==> src/rtl/mxbus_rd_if.sv <==
// mxbus_rd_if: one MX bus read port (request/address out, ack/ready/data/cpl back)
// Signals:
//   txn_start  request, held by the master until txn_ack
//   addr       read address, held alongside txn_start
//   txn_ack    1-cycle accept pulse
//   ready      qualifies data
//   data       read data
//   txn_cpl    1-cycle completion pulse, with or after the last ready
// Modports: master issues requests, slave answers them.
interface mxbus_rd_if #(
    parameter int ADDR_WIDTH = 8,
    parameter int DATA_WIDTH = 8
);
    logic                  txn_start;
    logic [ADDR_WIDTH-1:0] addr;
    logic                  txn_ack;
    logic                  ready;
    logic [DATA_WIDTH-1:0] data;
    logic                  txn_cpl;

    modport master (output txn_start, addr, input txn_ack, ready, data, txn_cpl);
    modport slave  (input txn_start, addr, output txn_ack, ready, data, txn_cpl);
endinterface

==> src/rtl/mxbus_rd_arbiter.sv <==
// mxbus_rd_arbiter: two-master, one-slave MX bus read arbiter with timeout watchdog
// Ports:
//   clk          system clock, all logic on posedge
//   rst          synchronous active-low reset
//   m0, m1       master-facing read ports (instruction fetch, data read)
//   s0           slave-facing read port (shared RAM)
//   grant        one-hot owner: bit0 = m0, bit1 = m1
//   timeout_err  sticky, set on any watchdog expiry, cleared only by reset
module mxbus_rd_arbiter #(
    parameter int ADDR_WIDTH     = 8,
    parameter int DATA_WIDTH     = 8,
    parameter int FIXED_PRIORITY = 0,
    parameter int TIMEOUT_CYCLES = 64
) (
    input  logic             clk,
    input  logic             rst,
    mxbus_rd_if.slave        m0,
    mxbus_rd_if.slave        m1,
    mxbus_rd_if.master       s0,
    output logic [1:0]       grant,
    output logic             timeout_err
);
    localparam logic [1:0] IDLE  = 2'd0;
    localparam logic [1:0] REQ   = 2'd1;
    localparam logic [1:0] DATA  = 2'd2;
    localparam logic [1:0] FLUSH = 2'd3;
    localparam int CW = TIMEOUT_CYCLES > 1 ? $clog2(TIMEOUT_CYCLES) : 1;
    localparam logic [CW-1:0] LAST = CW'(TIMEOUT_CYCLES > 0 ? TIMEOUT_CYCLES - 1 : 0);

    logic [1:0]            state;
    logic [CW-1:0]         cnt;
    logic                  last_grant;
    logic                  s_start;
    logic [ADDR_WIDTH-1:0] s_addr;
    logic                  busy;
    logic                  expire;
    logic                  pick1;
    logic                  ack_v;
    logic                  rdy_v;
    logic                  cpl_v;
    logic [DATA_WIDTH-1:0] data_v;

    assign busy   = state == REQ || state == DATA;
    // a slave cpl in the expiry cycle wins over the watchdog
    assign expire = TIMEOUT_CYCLES != 0 && busy && cnt == LAST && !s0.txn_cpl;
    // last_grant: 0 = m0, 1 = m1; m1 wins a tie only in round-robin after an m0 turn
    assign pick1  = m1.txn_start && (!m0.txn_start || (FIXED_PRIORITY == 0 && !last_grant));

    // on expiry the arbiter fabricates the response itself
    always_comb begin
        ack_v  = expire ? state == REQ : state == REQ && s0.txn_ack;
        rdy_v  = expire || s0.ready;
        cpl_v  = expire || s0.txn_cpl;
        data_v = expire ? '1 : s0.data;
    end

    // grant is zero outside REQ/DATA, so FLUSH and IDLE forward nothing
    assign m0.txn_ack = grant[0] && ack_v;
    assign m0.ready   = grant[0] && rdy_v;
    assign m0.data    = grant[0] ? data_v : '0;
    assign m0.txn_cpl = grant[0] && cpl_v;
    assign m1.txn_ack = grant[1] && ack_v;
    assign m1.ready   = grant[1] && rdy_v;
    assign m1.data    = grant[1] ? data_v : '0;
    assign m1.txn_cpl = grant[1] && cpl_v;

    assign s0.txn_start = s_start;
    assign s0.addr      = s_addr;

    always_ff @(posedge clk) begin
        if (!rst) begin
            state       <= IDLE;
            grant       <= '0;
            s_start     <= 1'b0;
            s_addr      <= '0;
            last_grant  <= 1'b1;
            cnt         <= '0;
            timeout_err <= 1'b0;
        end else begin
            case (state)
                IDLE: begin
                    if (m0.txn_start || m1.txn_start) begin
                        grant   <= pick1 ? 2'b10 : 2'b01;
                        s_addr  <= pick1 ? m1.addr : m0.addr;
                        s_start <= 1'b1;
                        cnt     <= '0;
                        state   <= REQ;
                    end
                end
                REQ, DATA: begin
                    cnt <= cnt + 1'b1;
                    if (state == REQ && s0.txn_ack) begin
                        s_start <= 1'b0;
                        state   <= DATA;
                    end
                    if (s0.txn_cpl || expire) begin
                        last_grant <= grant[1];
                        grant      <= '0;
                        s_start    <= 1'b0;
                        cnt        <= '0;
                        state      <= expire ? FLUSH : IDLE;
                    end
                    if (expire) timeout_err <= 1'b1;
                end
                default: begin
                    // FLUSH: swallow the abandoned transaction's late response
                    cnt <= cnt + 1'b1;
                    if (s0.txn_cpl || cnt == LAST) state <= IDLE;
                end
            endcase
        end
    end
endmodule
==> src/flat_wrapper.sv <==
// flat-port wrapper written by rule: the top's interface ports become plain ports
module mxbus_rd_arbiter_flat 
#(
    parameter int ADDR_WIDTH     = 8,
    parameter int DATA_WIDTH     = 8,
    parameter int FIXED_PRIORITY = 0,
    parameter int TIMEOUT_CYCLES = 64
)
  (clk, rst, grant, timeout_err, m0_txn_start, m0_addr, m0_txn_ack, m0_ready, m0_data, m0_txn_cpl, m1_txn_start, m1_addr, m1_txn_ack, m1_ready, m1_data, m1_txn_cpl, s0_txn_start, s0_addr, s0_txn_ack, s0_ready, s0_data, s0_txn_cpl);
  mxbus_rd_if #(.ADDR_WIDTH(ADDR_WIDTH), .DATA_WIDTH(DATA_WIDTH)) m0_i ();
  mxbus_rd_if #(.ADDR_WIDTH(ADDR_WIDTH), .DATA_WIDTH(DATA_WIDTH)) m1_i ();
  mxbus_rd_if #(.ADDR_WIDTH(ADDR_WIDTH), .DATA_WIDTH(DATA_WIDTH)) s0_i ();
  input  logic clk;
  input  logic rst;
  output logic [1:0] grant;
  output logic timeout_err;
  input wire logic [$bits(m0_i.txn_start)-1:0] m0_txn_start;
  input wire logic [$bits(m0_i.addr)-1:0] m0_addr;
  output wire logic [$bits(m0_i.txn_ack)-1:0] m0_txn_ack;
  output wire logic [$bits(m0_i.ready)-1:0] m0_ready;
  output wire logic [$bits(m0_i.data)-1:0] m0_data;
  output wire logic [$bits(m0_i.txn_cpl)-1:0] m0_txn_cpl;
  input wire logic [$bits(m1_i.txn_start)-1:0] m1_txn_start;
  input wire logic [$bits(m1_i.addr)-1:0] m1_addr;
  output wire logic [$bits(m1_i.txn_ack)-1:0] m1_txn_ack;
  output wire logic [$bits(m1_i.ready)-1:0] m1_ready;
  output wire logic [$bits(m1_i.data)-1:0] m1_data;
  output wire logic [$bits(m1_i.txn_cpl)-1:0] m1_txn_cpl;
  output wire logic [$bits(s0_i.txn_start)-1:0] s0_txn_start;
  output wire logic [$bits(s0_i.addr)-1:0] s0_addr;
  input wire logic [$bits(s0_i.txn_ack)-1:0] s0_txn_ack;
  input wire logic [$bits(s0_i.ready)-1:0] s0_ready;
  input wire logic [$bits(s0_i.data)-1:0] s0_data;
  input wire logic [$bits(s0_i.txn_cpl)-1:0] s0_txn_cpl;
  assign m0_i.txn_start = m0_txn_start;
  assign m0_i.addr = m0_addr;
  assign m0_txn_ack = m0_i.txn_ack;
  assign m0_ready = m0_i.ready;
  assign m0_data = m0_i.data;
  assign m0_txn_cpl = m0_i.txn_cpl;
  assign m1_i.txn_start = m1_txn_start;
  assign m1_i.addr = m1_addr;
  assign m1_txn_ack = m1_i.txn_ack;
  assign m1_ready = m1_i.ready;
  assign m1_data = m1_i.data;
  assign m1_txn_cpl = m1_i.txn_cpl;
  assign s0_txn_start = s0_i.txn_start;
  assign s0_addr = s0_i.addr;
  assign s0_i.txn_ack = s0_txn_ack;
  assign s0_i.ready = s0_ready;
  assign s0_i.data = s0_data;
  assign s0_i.txn_cpl = s0_txn_cpl;
  mxbus_rd_arbiter #(.ADDR_WIDTH(ADDR_WIDTH), .DATA_WIDTH(DATA_WIDTH), .FIXED_PRIORITY(FIXED_PRIORITY), .TIMEOUT_CYCLES(TIMEOUT_CYCLES)) u_core (.clk(clk), .rst(rst), .m0(m0_i), .m1(m1_i), .s0(s0_i), .grant(grant), .timeout_err(timeout_err));
endmodule
==> config.mk <==
export PLATFORM = asap7
export DESIGN_NAME = mxbus_rd_arbiter_flat
export DESIGN_NICKNAME = d
export VERILOG_FILES = /design/src/rtl/mxbus_rd_if.sv /design/src/rtl/mxbus_rd_arbiter.sv /design/src/flat_wrapper.sv
export SDC_FILE = /design/constraint.sdc
export NUM_CORES = 1
export LEC_CHECK = 0
export BUFFER_PORTS_ARGS = -buffer_cell BUFx2_ASAP7_75t_R
export CAP_MARGIN = 20
export CORE_MARGIN = 1
export CORE_UTILIZATION = 54
export CORNER = WC
export CTS_CLUSTER_SIZE = 10
export DETAILED_ROUTE_END_ITERATION = 16
export PLACE_DENSITY_LB_ADDON = 0.1
export SYNTH_ARGS = -nofsm -noshare
export SYNTH_HDL_FRONTEND = slang
export SYNTH_SLANG_ARGS = --single-unit
==> constraint.sdc <==
# times in ps, capacitances in fF
create_clock -name clk -period 670 [get_ports clk]
set_clock_uncertainty 5 [all_clocks]
set_input_delay 0 -clock clk [delete_from_list [all_inputs] [get_ports clk]]
set_output_delay 0 -clock clk [all_outputs]
set_load 2 [all_outputs]
== Word-level counts from Yosys, hierarchy flattened ==
Index checks and enable logic that the tools add are counted.
Storage, ports and cells
  word-level logic and storage cells: 65
  output and inout bits: 34
  register bits: 21
Cells by class
  $add $sub $neg: 1
  reduce and logical (&&, ||, !) cells: 29
  equal/unequal tests: 6
  multiplexer cells: 22
Operators by type and width (number)
  $mux 8: 4
  $mux 2: 8
  $mux 6: 2
  $pmux 6 s2: 1
  $logic_and 1x1->1: 10
  $reduce_and 3->1: 3
  $pmux 2 s2: 2
  $add 6x1->6 const B: 1
  $eq 6x6->1 const B: 1
  $logic_or 1x1->1: 6
  $reduce_and 2->1: 3
  $mux 1: 4
  $ne 2x1->1 const B: 2
  $logic_not 1->1: 3
  $ne 3x1->1 const B: 1
  $reduce_bool 3->1: 1
  $eq 2x1->1 const B: 1
  $eq 2x2->1 const B: 1
  $logic_not 2->1: 1
  $pmux 1 s2: 1
  $reduce_bool 2->1: 1
  $reduce_or 2->1: 1

== Longest topological paths before layout ==
Gate-level depths: netlist of the first run.
  word-level depth: 7
  depth in mapped cells: 6
  depth with buffers taken out: 4

== Least setup slack after synthesis of the first run ==
Ideal clock, no wire load.
  path type: register -> register
  start: register u_core.cnt[0]
  end: register u_core.cnt[5]
  stages on the path, launching flop included: 6
  path slack: 277.7 ps
  required time: 657.1 ps
  buffers on the path: 1
  arrival: 379.4 ps
  clock period less this slack: 392.3 ps
  path through: DFFHQNx1 > OR4x1 > OA211x2 > OR2x6 > OA211x2 > BUFx6f
On the way
  longest elaborated chain between the ends: 6
Ends and longest elaborated chain
  start: declaration: line mxbus_rd_arbiter.sv:31  | logic [CW-1:0] cnt;
  start signal: assignment: line mxbus_rd_arbiter.sv:91  | cnt <= cnt + 1'b1;
  start signal: assignment: line mxbus_rd_arbiter.sv:107  | cnt <= cnt + 1'b1;
  parallel branches: the longest is 5 deep, another holds $add 6x1->6
  $pmux 6 s2 (*): line mxbus_rd_arbiter.sv:80  | case (state)
Every way passes the cells marked *.
A chain may end at the register's enable or synchronous reset.

== Final worst setup path of the first run ==
  start: register u_core.cnt[0]
  end: output m1_txn_ack
On the way
  longest elaborated chain between the ends: 5
Ends and longest elaborated chain
  $eq 6x6->1: line mxbus_rd_arbiter.sv:45  | assign expire = TIMEOUT_CYCLES != 0 && busy && cnt == LAST && !s0.txn_cpl;
  $logic_and 1x1->1 (2 in a row): line mxbus_rd_arbiter.sv:45
  $mux 1: line mxbus_rd_arbiter.sv:51  | ack_v = expire ? state == REQ : state == REQ && s0.txn_ack;
  $logic_and 1x1->1: line mxbus_rd_arbiter.sv:62  | assign m1.txn_ack = grant[1] && ack_v;
  end: declaration: line flat_wrapper.sv:25  | output wire logic [$bits(m1_i.txn_ack)-1:0] m1_txn_ack;
Every way passes these cells.

==> metrics.cfg, run 1 <==
[layout]
area_growth_syn_to_layout_pct = 25.38
fillerInstances = 200
antenna_cells = 0
drive_gt1_share_pct = 60.85
final_nets = 267
final_cells = 279
seqCellArea_um2 = 6.124
multi_input_area_um2 = 12.57

[global_routing]
grt-ovfl-total = 0
m4_usage_pct = 3.071
grt_pass1_vias = 1785
grt_usage_pct = 8.453
grt_pass1_wl_um = 759
grt.busiest_layer = M2
grt_use_m3_pct = 15.96
gr-usage-m2_pct = 18.44
grt_max_degree = 24

[timing]
worstMarginPinSlew_ps = 235.8
rsz0062_at_grt = false
setup_ws_ps = 107.6
period_minus_slack_ps = 562.4
post-route-period-util_pct = 83.95
setup_violations = 0
slew_violations = 0
max_freq_mhz = 1778
tns_ps = 0
maxSlewHeadroom_pct = 26.32
hold_ws_ps = 5.306
final_hold_viol_count = 0

[pwr]
p_per_area_nw_per_um2 = 3103
total_power_w = 0.00008247
power.leakage_nw = 352.3
vdd_drop_max_mv = 1.391

[floorplanning]
io_pins = 65
rows = 22
die-area_um2 = 68.31
start_util_pct = 57.47
die_y_um = 8.265
design.core.area_um2 = 36.89
dieWidth_um = 8.265

[placed_design]
dp_hpwl_um = 348.7
pre_cts_ws_ps = 198.8
place_congestion = 0.5136
place_inst = 265
io_buffers = 64

[job]
cap_violations = 0

[synth]
synth_top_area_share_pct = 28.89
synth.most_common_cell = OA21x2
async_reset_ff_share_pct = 0
synth_top_cells_by_area = DFFHQNx1 (29%), OA21x2 (15%), OA211x2 (12%)
syn_area_per_cell_um2 = 0.1184
synth_cells = 179
ys_types = 23
ys_warn_count = 1
syn_nets = 210
yosysSeqAreaShare_pct = 28.89
synth-seq-cells = 21
synth-main-ff-cell = DFFHQNx1
yosys.area.top_type = DFFHQNx1
synth_area_um2 = 21.20
synth_common_cells = OA21x2 (31), OA211x2 (22), DFFHQNx1 (21), BUFx2 (18), INVx1 (18)

[status]
status = completed

[cts]
cts-root-buf = BUFx2
clk_path_buf_depth = 2
cts_resized = 0
cts-buffers-inserted = 3
clock_sinks = 21
cts_hold_buffers = 10
cts_setup_buffers = 0
clk_pin_slew_ps = 55
cts_tree = built
clk_latency_ps = 70
htree_levels = 1

[critical_path]
critical_path_depth = 5
critPathTopFamily = simple AND/OR/NAND/NOR gates
max_stage_delay_ps = 131
path_max_fanout = 23
critPathLaunch = u_core.cnt[0]
cp_slowest_cell = AND3x1
critPathBufInv = 1
reg2reg_from = u_core.cnt[0]
crit_path_start_kind = flip-flop
r2r-end = u_core.timeout_err
crit_chain = OR4x1 > NOR2x1 > AND3x1 > OA211x2 > BUFx2
required_ps = 665
arrival_ps = 557
crit_type = reg2out
worst_r2r_path_depth = 4
endpoint_kind = primary output
r2r_slack_ps = 204

[hold_path]
hold_depth = 3
hp-start = rst
hp-class = in2reg
min_to = u_core.cnt[1]

[detailed_routing]
drc = 0
via_count = 1789
finalWirelength_um = 453
wl_per_cell_um = 1.624
drt_iter0_drc = 28
dr.pass1.iters = 3
via_per_inst = 6.412
antenna_left = 0

-- power by group --
| group | internal (W) | switching [W] | total [W] |
|---|---|---|---|
| Combinational | 0.0000156 | 0.0000133 | 0.0000292 |
| Clock | 0.00000851 | 0.00000891 | 0.0000174 |
| Sequential | 0.0000329 | 0.00000286 | 0.0000358 |
| Total | 0.0000570 | 0.0000251 | 0.0000825 |
-- cell usage in the layout (no fill, tap or decap), drive strengths merged --
master and count:
NOR2 7, XOR2 2, OR2 2, OR3 4, DFFHQN 21, OA211 22
XNOR2 4, OAI21 4, BUF 78, AO221 1, AND2 4, AO21 14
OR4 1, INV 18, AOI21 1, AOI211 4, OA21 31, AND3 7
NAND2 10
-- worst min-delay path, cell delays in order --
cell    delay [ps]
BUFx2           23
BUFx2           52
AND3x1          34
-- flip-flops by register name, indices dropped and copies added (netlist names) --
register / flops
u_core.timeout_err: 1
u_core.cnt: 6
u_core.state: 2
u_core.grant: 2
u_core.s0.txn_start: 1
u_core.last_grant: 1
u_core.s0.addr: 8
-- final cells by class --
cell class | instances | area share (%)
multi-input cells | 118 | 47.28
flip-flops and latches | 21 | 23.04
repair buffers | 74 | 20.30
well taps | 44 | 4.827
inverters | 18 | 2.962
clock buffers | 4 | 1.591
-- worst max-delay path by stage --
| stage | end | slack, ps |
|---|---|---|
| 2_1_floorplan | u_core.cnt[5] | 278 |
| 3_3_place_gp | m1_txn_ack | 213 |
| 3_5_place_dp | m1_txn_ack | 199 |
| 4_1_cts | m1_txn_ack | 108 |
| 5_1_grt | m1_txn_ack | 77 |
| 6_report | m1_txn_ack | 108 |
-- stage by stage --
step                      area [um2]  util [%]
final                          26.58     72.06
after global routing           26.58     72.06
after CTS                      26.58     72.06
after detailed placement       25.43     68.93
after global placement         25.43     68.93
after floorplan                21.20         -
-- routing by layer --
layer / wire (um) / vias up
M5: 32 / 0
M1: - / 726
M6: 0 / 0
M2: 164 / 905
M7: 0 / -
M3: 208 / 121
M4: 47 / 37
-- cells by family (layout without fill, tap and decap cells) --
group	count (synthesis)	count (layout)	synth area share, %
AND/OR/NAND/NOR	35	35	15.20
AO/OA/AOI/OAI	77	77	39.55
XOR/XNOR	6	6	4.539
flip-flops	21	21	28.89
buffers and inverters	40	96	11.83
Note: power is estimated with default switching activity, not from simulation.
==> inputs of run 2 (changes only) <==
CORE_UTILIZATION = 50   (was 54)
clock period = 540 ps   (was 670 ps; I/O delays follow)
==> run 2 against run 1 <==
Cell count increased by 2.2%. Die area grew 6.0%. Via count grew 1.3%. First-iteration DRC count rose by 82%. Non-clock buffer count increased by 4. Worst hold slack worse by 1.4 ps. Wire length rose by 0.44%. Largest cell class unchanged.
==> metrics.cfg, run 2 (synthesis gave the netlist of run 1 again) <==
[status]
status = completed

[cts]
clk_path_buf_depth = 2
cts-root-buf = BUFx2
cts-buffers-inserted = 3
htree_levels = 1
clk_pin_slew_ps = 59
clock_sinks = 21
clk_latency_ps = 70
cts_resized = 0
cts_tree = built

[floorplanning]
io_pins = 65
rows = 23
start_util_pct = 52.68
die-area_um2 = 72.44
dieWidth_um = 8.511
design.core.area_um2 = 40.24
die_y_um = 8.511

[detailed_routing]
via_count = 1813
antenna_left = 0
m2Wirelength_um = 158
m3_length_um = 216
finalWirelength_um = 455
dr.pass1.iters = 4
via_per_inst = 6.361
drc = 0
drt_iter0_drc = 51
m4_length_um = 65
wl_per_cell_um = 1.596

[timing]
setup_ws_ps = 33.46
tns_ps = 0
rsz0062_at_grt = false
worstMarginPinSlew_ps = 239.4
post-route-period-util_pct = 93.80
setup_violations = 0
slew_violations = 0
max_freq_mhz = 1974
maxSlewHeadroom_pct = 25.19
period_minus_slack_ps = 506.5
hold_ws_ps = 3.928
final_hold_viol_count = 0

[global_routing]
m4_usage_pct = 3.871
grt_pass1_wl_um = 721
grt-ovfl-total = 0
grt_max_degree = 24
grt_usage_pct = 7.786
grt_pass1_vias = 1733
grt_use_m3_pct = 15.84
gr-usage-m2_pct = 16.55
grt.busiest_layer = M2

[critical_path]
crit_path_start_kind = flip-flop
cp_slowest_cell = DFFHQNx1
required_ps = 535
critPathBufInv = 2
r2r_slack_ps = 131
r2r-end = u_core.timeout_err
endpoint_kind = primary output
worst_r2r_path_depth = 5
max_stage_delay_ps = 104
crit_chain = OR4x1 > NOR2x1 > AND3x1 > BUFx2 > OA211x2 > BUFx2
reg2reg_from = u_core.cnt[4]
arrival_ps = 502
crit_type = reg2out
critPathTopFamily = simple AND/OR/NAND/NOR gates
path_common_cell = BUFx2
path_max_fanout = 23

[pwr]
total_power_w = 0.0001030
p_per_area_nw_per_um2 = 3825
vdd_drop_max_mv = 1.518
power.leakage_nw = 358.2

[hold_path]
hp-class = in2reg
min_to = u_core.cnt[2]
hold_depth = 3
hp-start = rst

[placed_design]
place_congestion = 0.5155
io_buffers = 64
pre_cts_ws_ps = 104.1
dp_hpwl_um = 346.5

[layout]
antenna_cells = 0
final_common_cell = BUFx2
area_growth_syn_to_layout_pct = 27.03
final_cell_mix = BUFx2 (81), OA21x2 (31), OA211x2 (22)
final_nets = 271
largest_reg_flops = 8
final_util_pct = 66.92
drive_gt1_share_pct = 61.51

[job]
cap_violations = 0

run 2: cell types whose count changed in the layout (fill, tap and decap cells not counted):
cell / previous run / this run
BUFx2: 77 / 81
run 2: worst max-delay path by stage:
stage | start | end | slack (ps) | cells past startpoint
2_1_floorplan | u_core.cnt[0] | u_core.cnt[5] | 148 | 5
3_3_place_gp | u_core.cnt[0] | m0_txn_ack | 115 | 6
3_5_place_dp | u_core.cnt[0] | m0_txn_ack | 104 | 6
4_1_cts | u_core.cnt[0] | m0_txn_ack | 12 | 6
5_1_grt | u_core.cnt[4] | m0_txn_ack | 15 | 6
6_report | u_core.cnt[4] | m0_txn_ack | 33 | 6
run 2: through the flow:
stage,instances,instance area [um2]
global route,285,26.93
finish,285,26.93
floorplan,179,21.20
CTS,282,26.71
global placement,268,25.56
detailed placement,268,25.56
run 2: worst min-delay path: stages:
cell,delay (ps)
BUFx2,23
BUFx2,53
AND3x1,34
run 2: cell type report:
| cell class | count | area [um2] |
|---|---|---|
| Fill cell | 211 | 13.31 |
| Sequential cell | 21 | 6.124 |
| Timing Repair Buffer | 78 | 5.686 |
| Tap cell | 46 | 1.341 |
| Multi-Input combinational cell | 118 | 12.57 |
| Clock buffer | 4 | 0.4228 |
| Inverter | 18 | 0.7873 |
run 2: repair_timing:
action / in CTS / in global routing
endpoints found under the setup margin: 0 / 22
endpoints found under the hold margin: 19 / 0
hold buffers: 10 / 0
setup buffers: 0 / 3
run 2: per-layer routing:
layer / vias up / part of all wire, %
M5: 0 / 3.3
M2: 923 / 35
M3: 130 / 47
M7: - / 0
M4: 26 / 14
M1: 734 / -
M6: 0 / 0
run 2: report_power, final:
group | leakage (nW) | switching [W] | internal (W)
registers | 57.7 | 0.00000339 | 0.0000408
clock network | 7.07 | 0.0000111 | 0.0000106
logic | 293 | 0.0000169 | 0.0000198
total | 358 | 0.0000314 | 0.0000712
==> inputs of run 3 (changes only) <==
REMOVE_ABC_BUFFERS = 1   (was unset)
clock period = 470 ps   (was 540 ps; I/O delays follow)
==> run 3 against run 2 <==
Via count fell by 1.2%. Register-to-register slack got worse by 50 ps. First-iteration DRC count fell by 55%. Cell count rose by 1.4%. Design area rose by 0.76%. Critical path type unchanged. Critical endpoint is now m1_txn_ack. Highest routed layer unchanged.
==> metrics.cfg, run 3 (synthesis gave the netlist of run 1 again) <==
[hold_path]
hold_depth = 3
hp-class = in2reg

[detailed_routing]
m2Wirelength_um = 152
wl_per_cell_um = 1.574
via_per_inst = 6.197
drt_iter0_drc = 23
antenna_left = 0
m4_length_um = 38
m3_length_um = 223
dr.pass1.iters = 3
finalWirelength_um = 455
via_count = 1791
drc = 0

[cts]
cts-buffers-inserted = 3
clock_sinks = 21
cts-root-buf = BUFx2
clk_path_buf_depth = 2
clk_latency_ps = 69
cts_tree = built
htree_levels = 1
clk_pin_slew_ps = 53

[timing]
setup_ws_ps = 21.37
worstMarginPinSlew_ps = 238.7
max_freq_mhz = 2229
period_minus_slack_ps = 448.6
final_hold_viol_count = 0
setup_violations = 0
maxSlewHeadroom_pct = 25.41
slew_violations = 0
post-route-period-util_pct = 95.45
rsz0062_at_grt = false
tns_ps = 0

[critical_path]
required_ps = 465
path_max_fanout = 23
endpoint_kind = primary output
arrival_ps = 444
crit_type = reg2out
crit_path_start_kind = flip-flop
worst_r2r_path_depth = 4

[floorplanning]
start_util_pct = 52.68
dieWidth_um = 8.511
io_pins = 65
rows = 23
die-area_um2 = 72.44
design.core.area_um2 = 40.24
die_y_um = 8.511

[layout]
seqCellArea_um2 = 6.124
multi_input_area_um2 = 12.57
drive_gt1_share_pct = 62.14
fillerInstances = 230
final_nets = 275
final_common_cell = BUFx2
antenna_cells = 0
area_growth_syn_to_layout_pct = 27.99
final_util_pct = 67.43
final_cell_mix = BUFx2 (85), OA21x2 (31), OA211x2 (22)
largest_reg_flops = 8
final_cells = 289

[status]
status = completed

[pwr]
p_per_area_nw_per_um2 = 4117
total_power_w = 0.0001117
power.leakage_nw = 363.6
vdd_drop_max_mv = 1.823

[global_routing]
grt_pass1_vias = 1789
grt_usage_pct = 7.973
grt-ovfl-total = 0
grt_max_degree = 24
grt_pass1_wl_um = 731

[placed_design]
pre_cts_ws_ps = 58.76
dp_hpwl_um = 350.1
place_congestion = 0.5333
place_inst = 270
io_buffers = 64

[job]
cap_violations = 0

==> run 3: changes by cell type in the layout (fill, tap and decap cells not counted), sizes merged <==
cell / change
BUF: +4
==> run 3: worst paths after layout <==
path                       from                 end  slack (ps)
min reg2reg  u_core.timeout_err  u_core.timeout_err          96
max reg2reg     u_core.state[0]   u_core.s0.addr[0]          81
min                         rst       u_core.cnt[4]           7
max               u_core.cnt[0]          m1_txn_ack          21
==> run 3: routing by layer <==
metal  GRT usage [%]  share of wire (%)
M7                 0                  0
M4             2.799                8.4
M5             3.938                9.0
M6                 0                  0
M2             15.80                 33
M3             16.39                 49
==> run 3: critical path: stages, from the launching register on <==
cell	delay (ps)
DFFHQNx1	93
OR4x1	77
NOR2x1	30
AND3x1	43
BUFx4f	48
OA211x2	49
BUFx2	33
==> run 3: final cells by class <==
class | instances | share of cell area (%)
flip-flops and latches | 21 | 22.57
repair buffers | 82 | 22.19
clock buffers | 4 | 1.075
inverters | 18 | 2.902
well taps | 46 | 4.944
multi-input cells | 118 | 46.32
==> run 3: metrics by stage <==
step,hold WS (ps),area [um2]
after floorplan,-2.143,19.48
after global placement,64.46,25.70
after detailed placement,65.79,25.70
after CTS,4.673,26.96
after global routing,5.183,27.13
final,7.221,27.13
==> run 3: power breakdown <==
group / total, W / internal [W] / leakage, nW / switching, W
registers: 0.0000503 / 0.0000469 / 57.7 / 0.00000338
logic: 0.0000426 / 0.0000225 / 302 / 0.0000198
clock network: 0.0000188 / 0.00000676 / 3.77 / 0.0000120
==> run 3: timing repair <==
action,CTS,global route
gates resized for setup,1,1
pin swaps,0,1
endpoints found under the hold margin,19,0
setup buffers,3,2
endpoints found under the setup margin,22,22
hold buffers,10,0
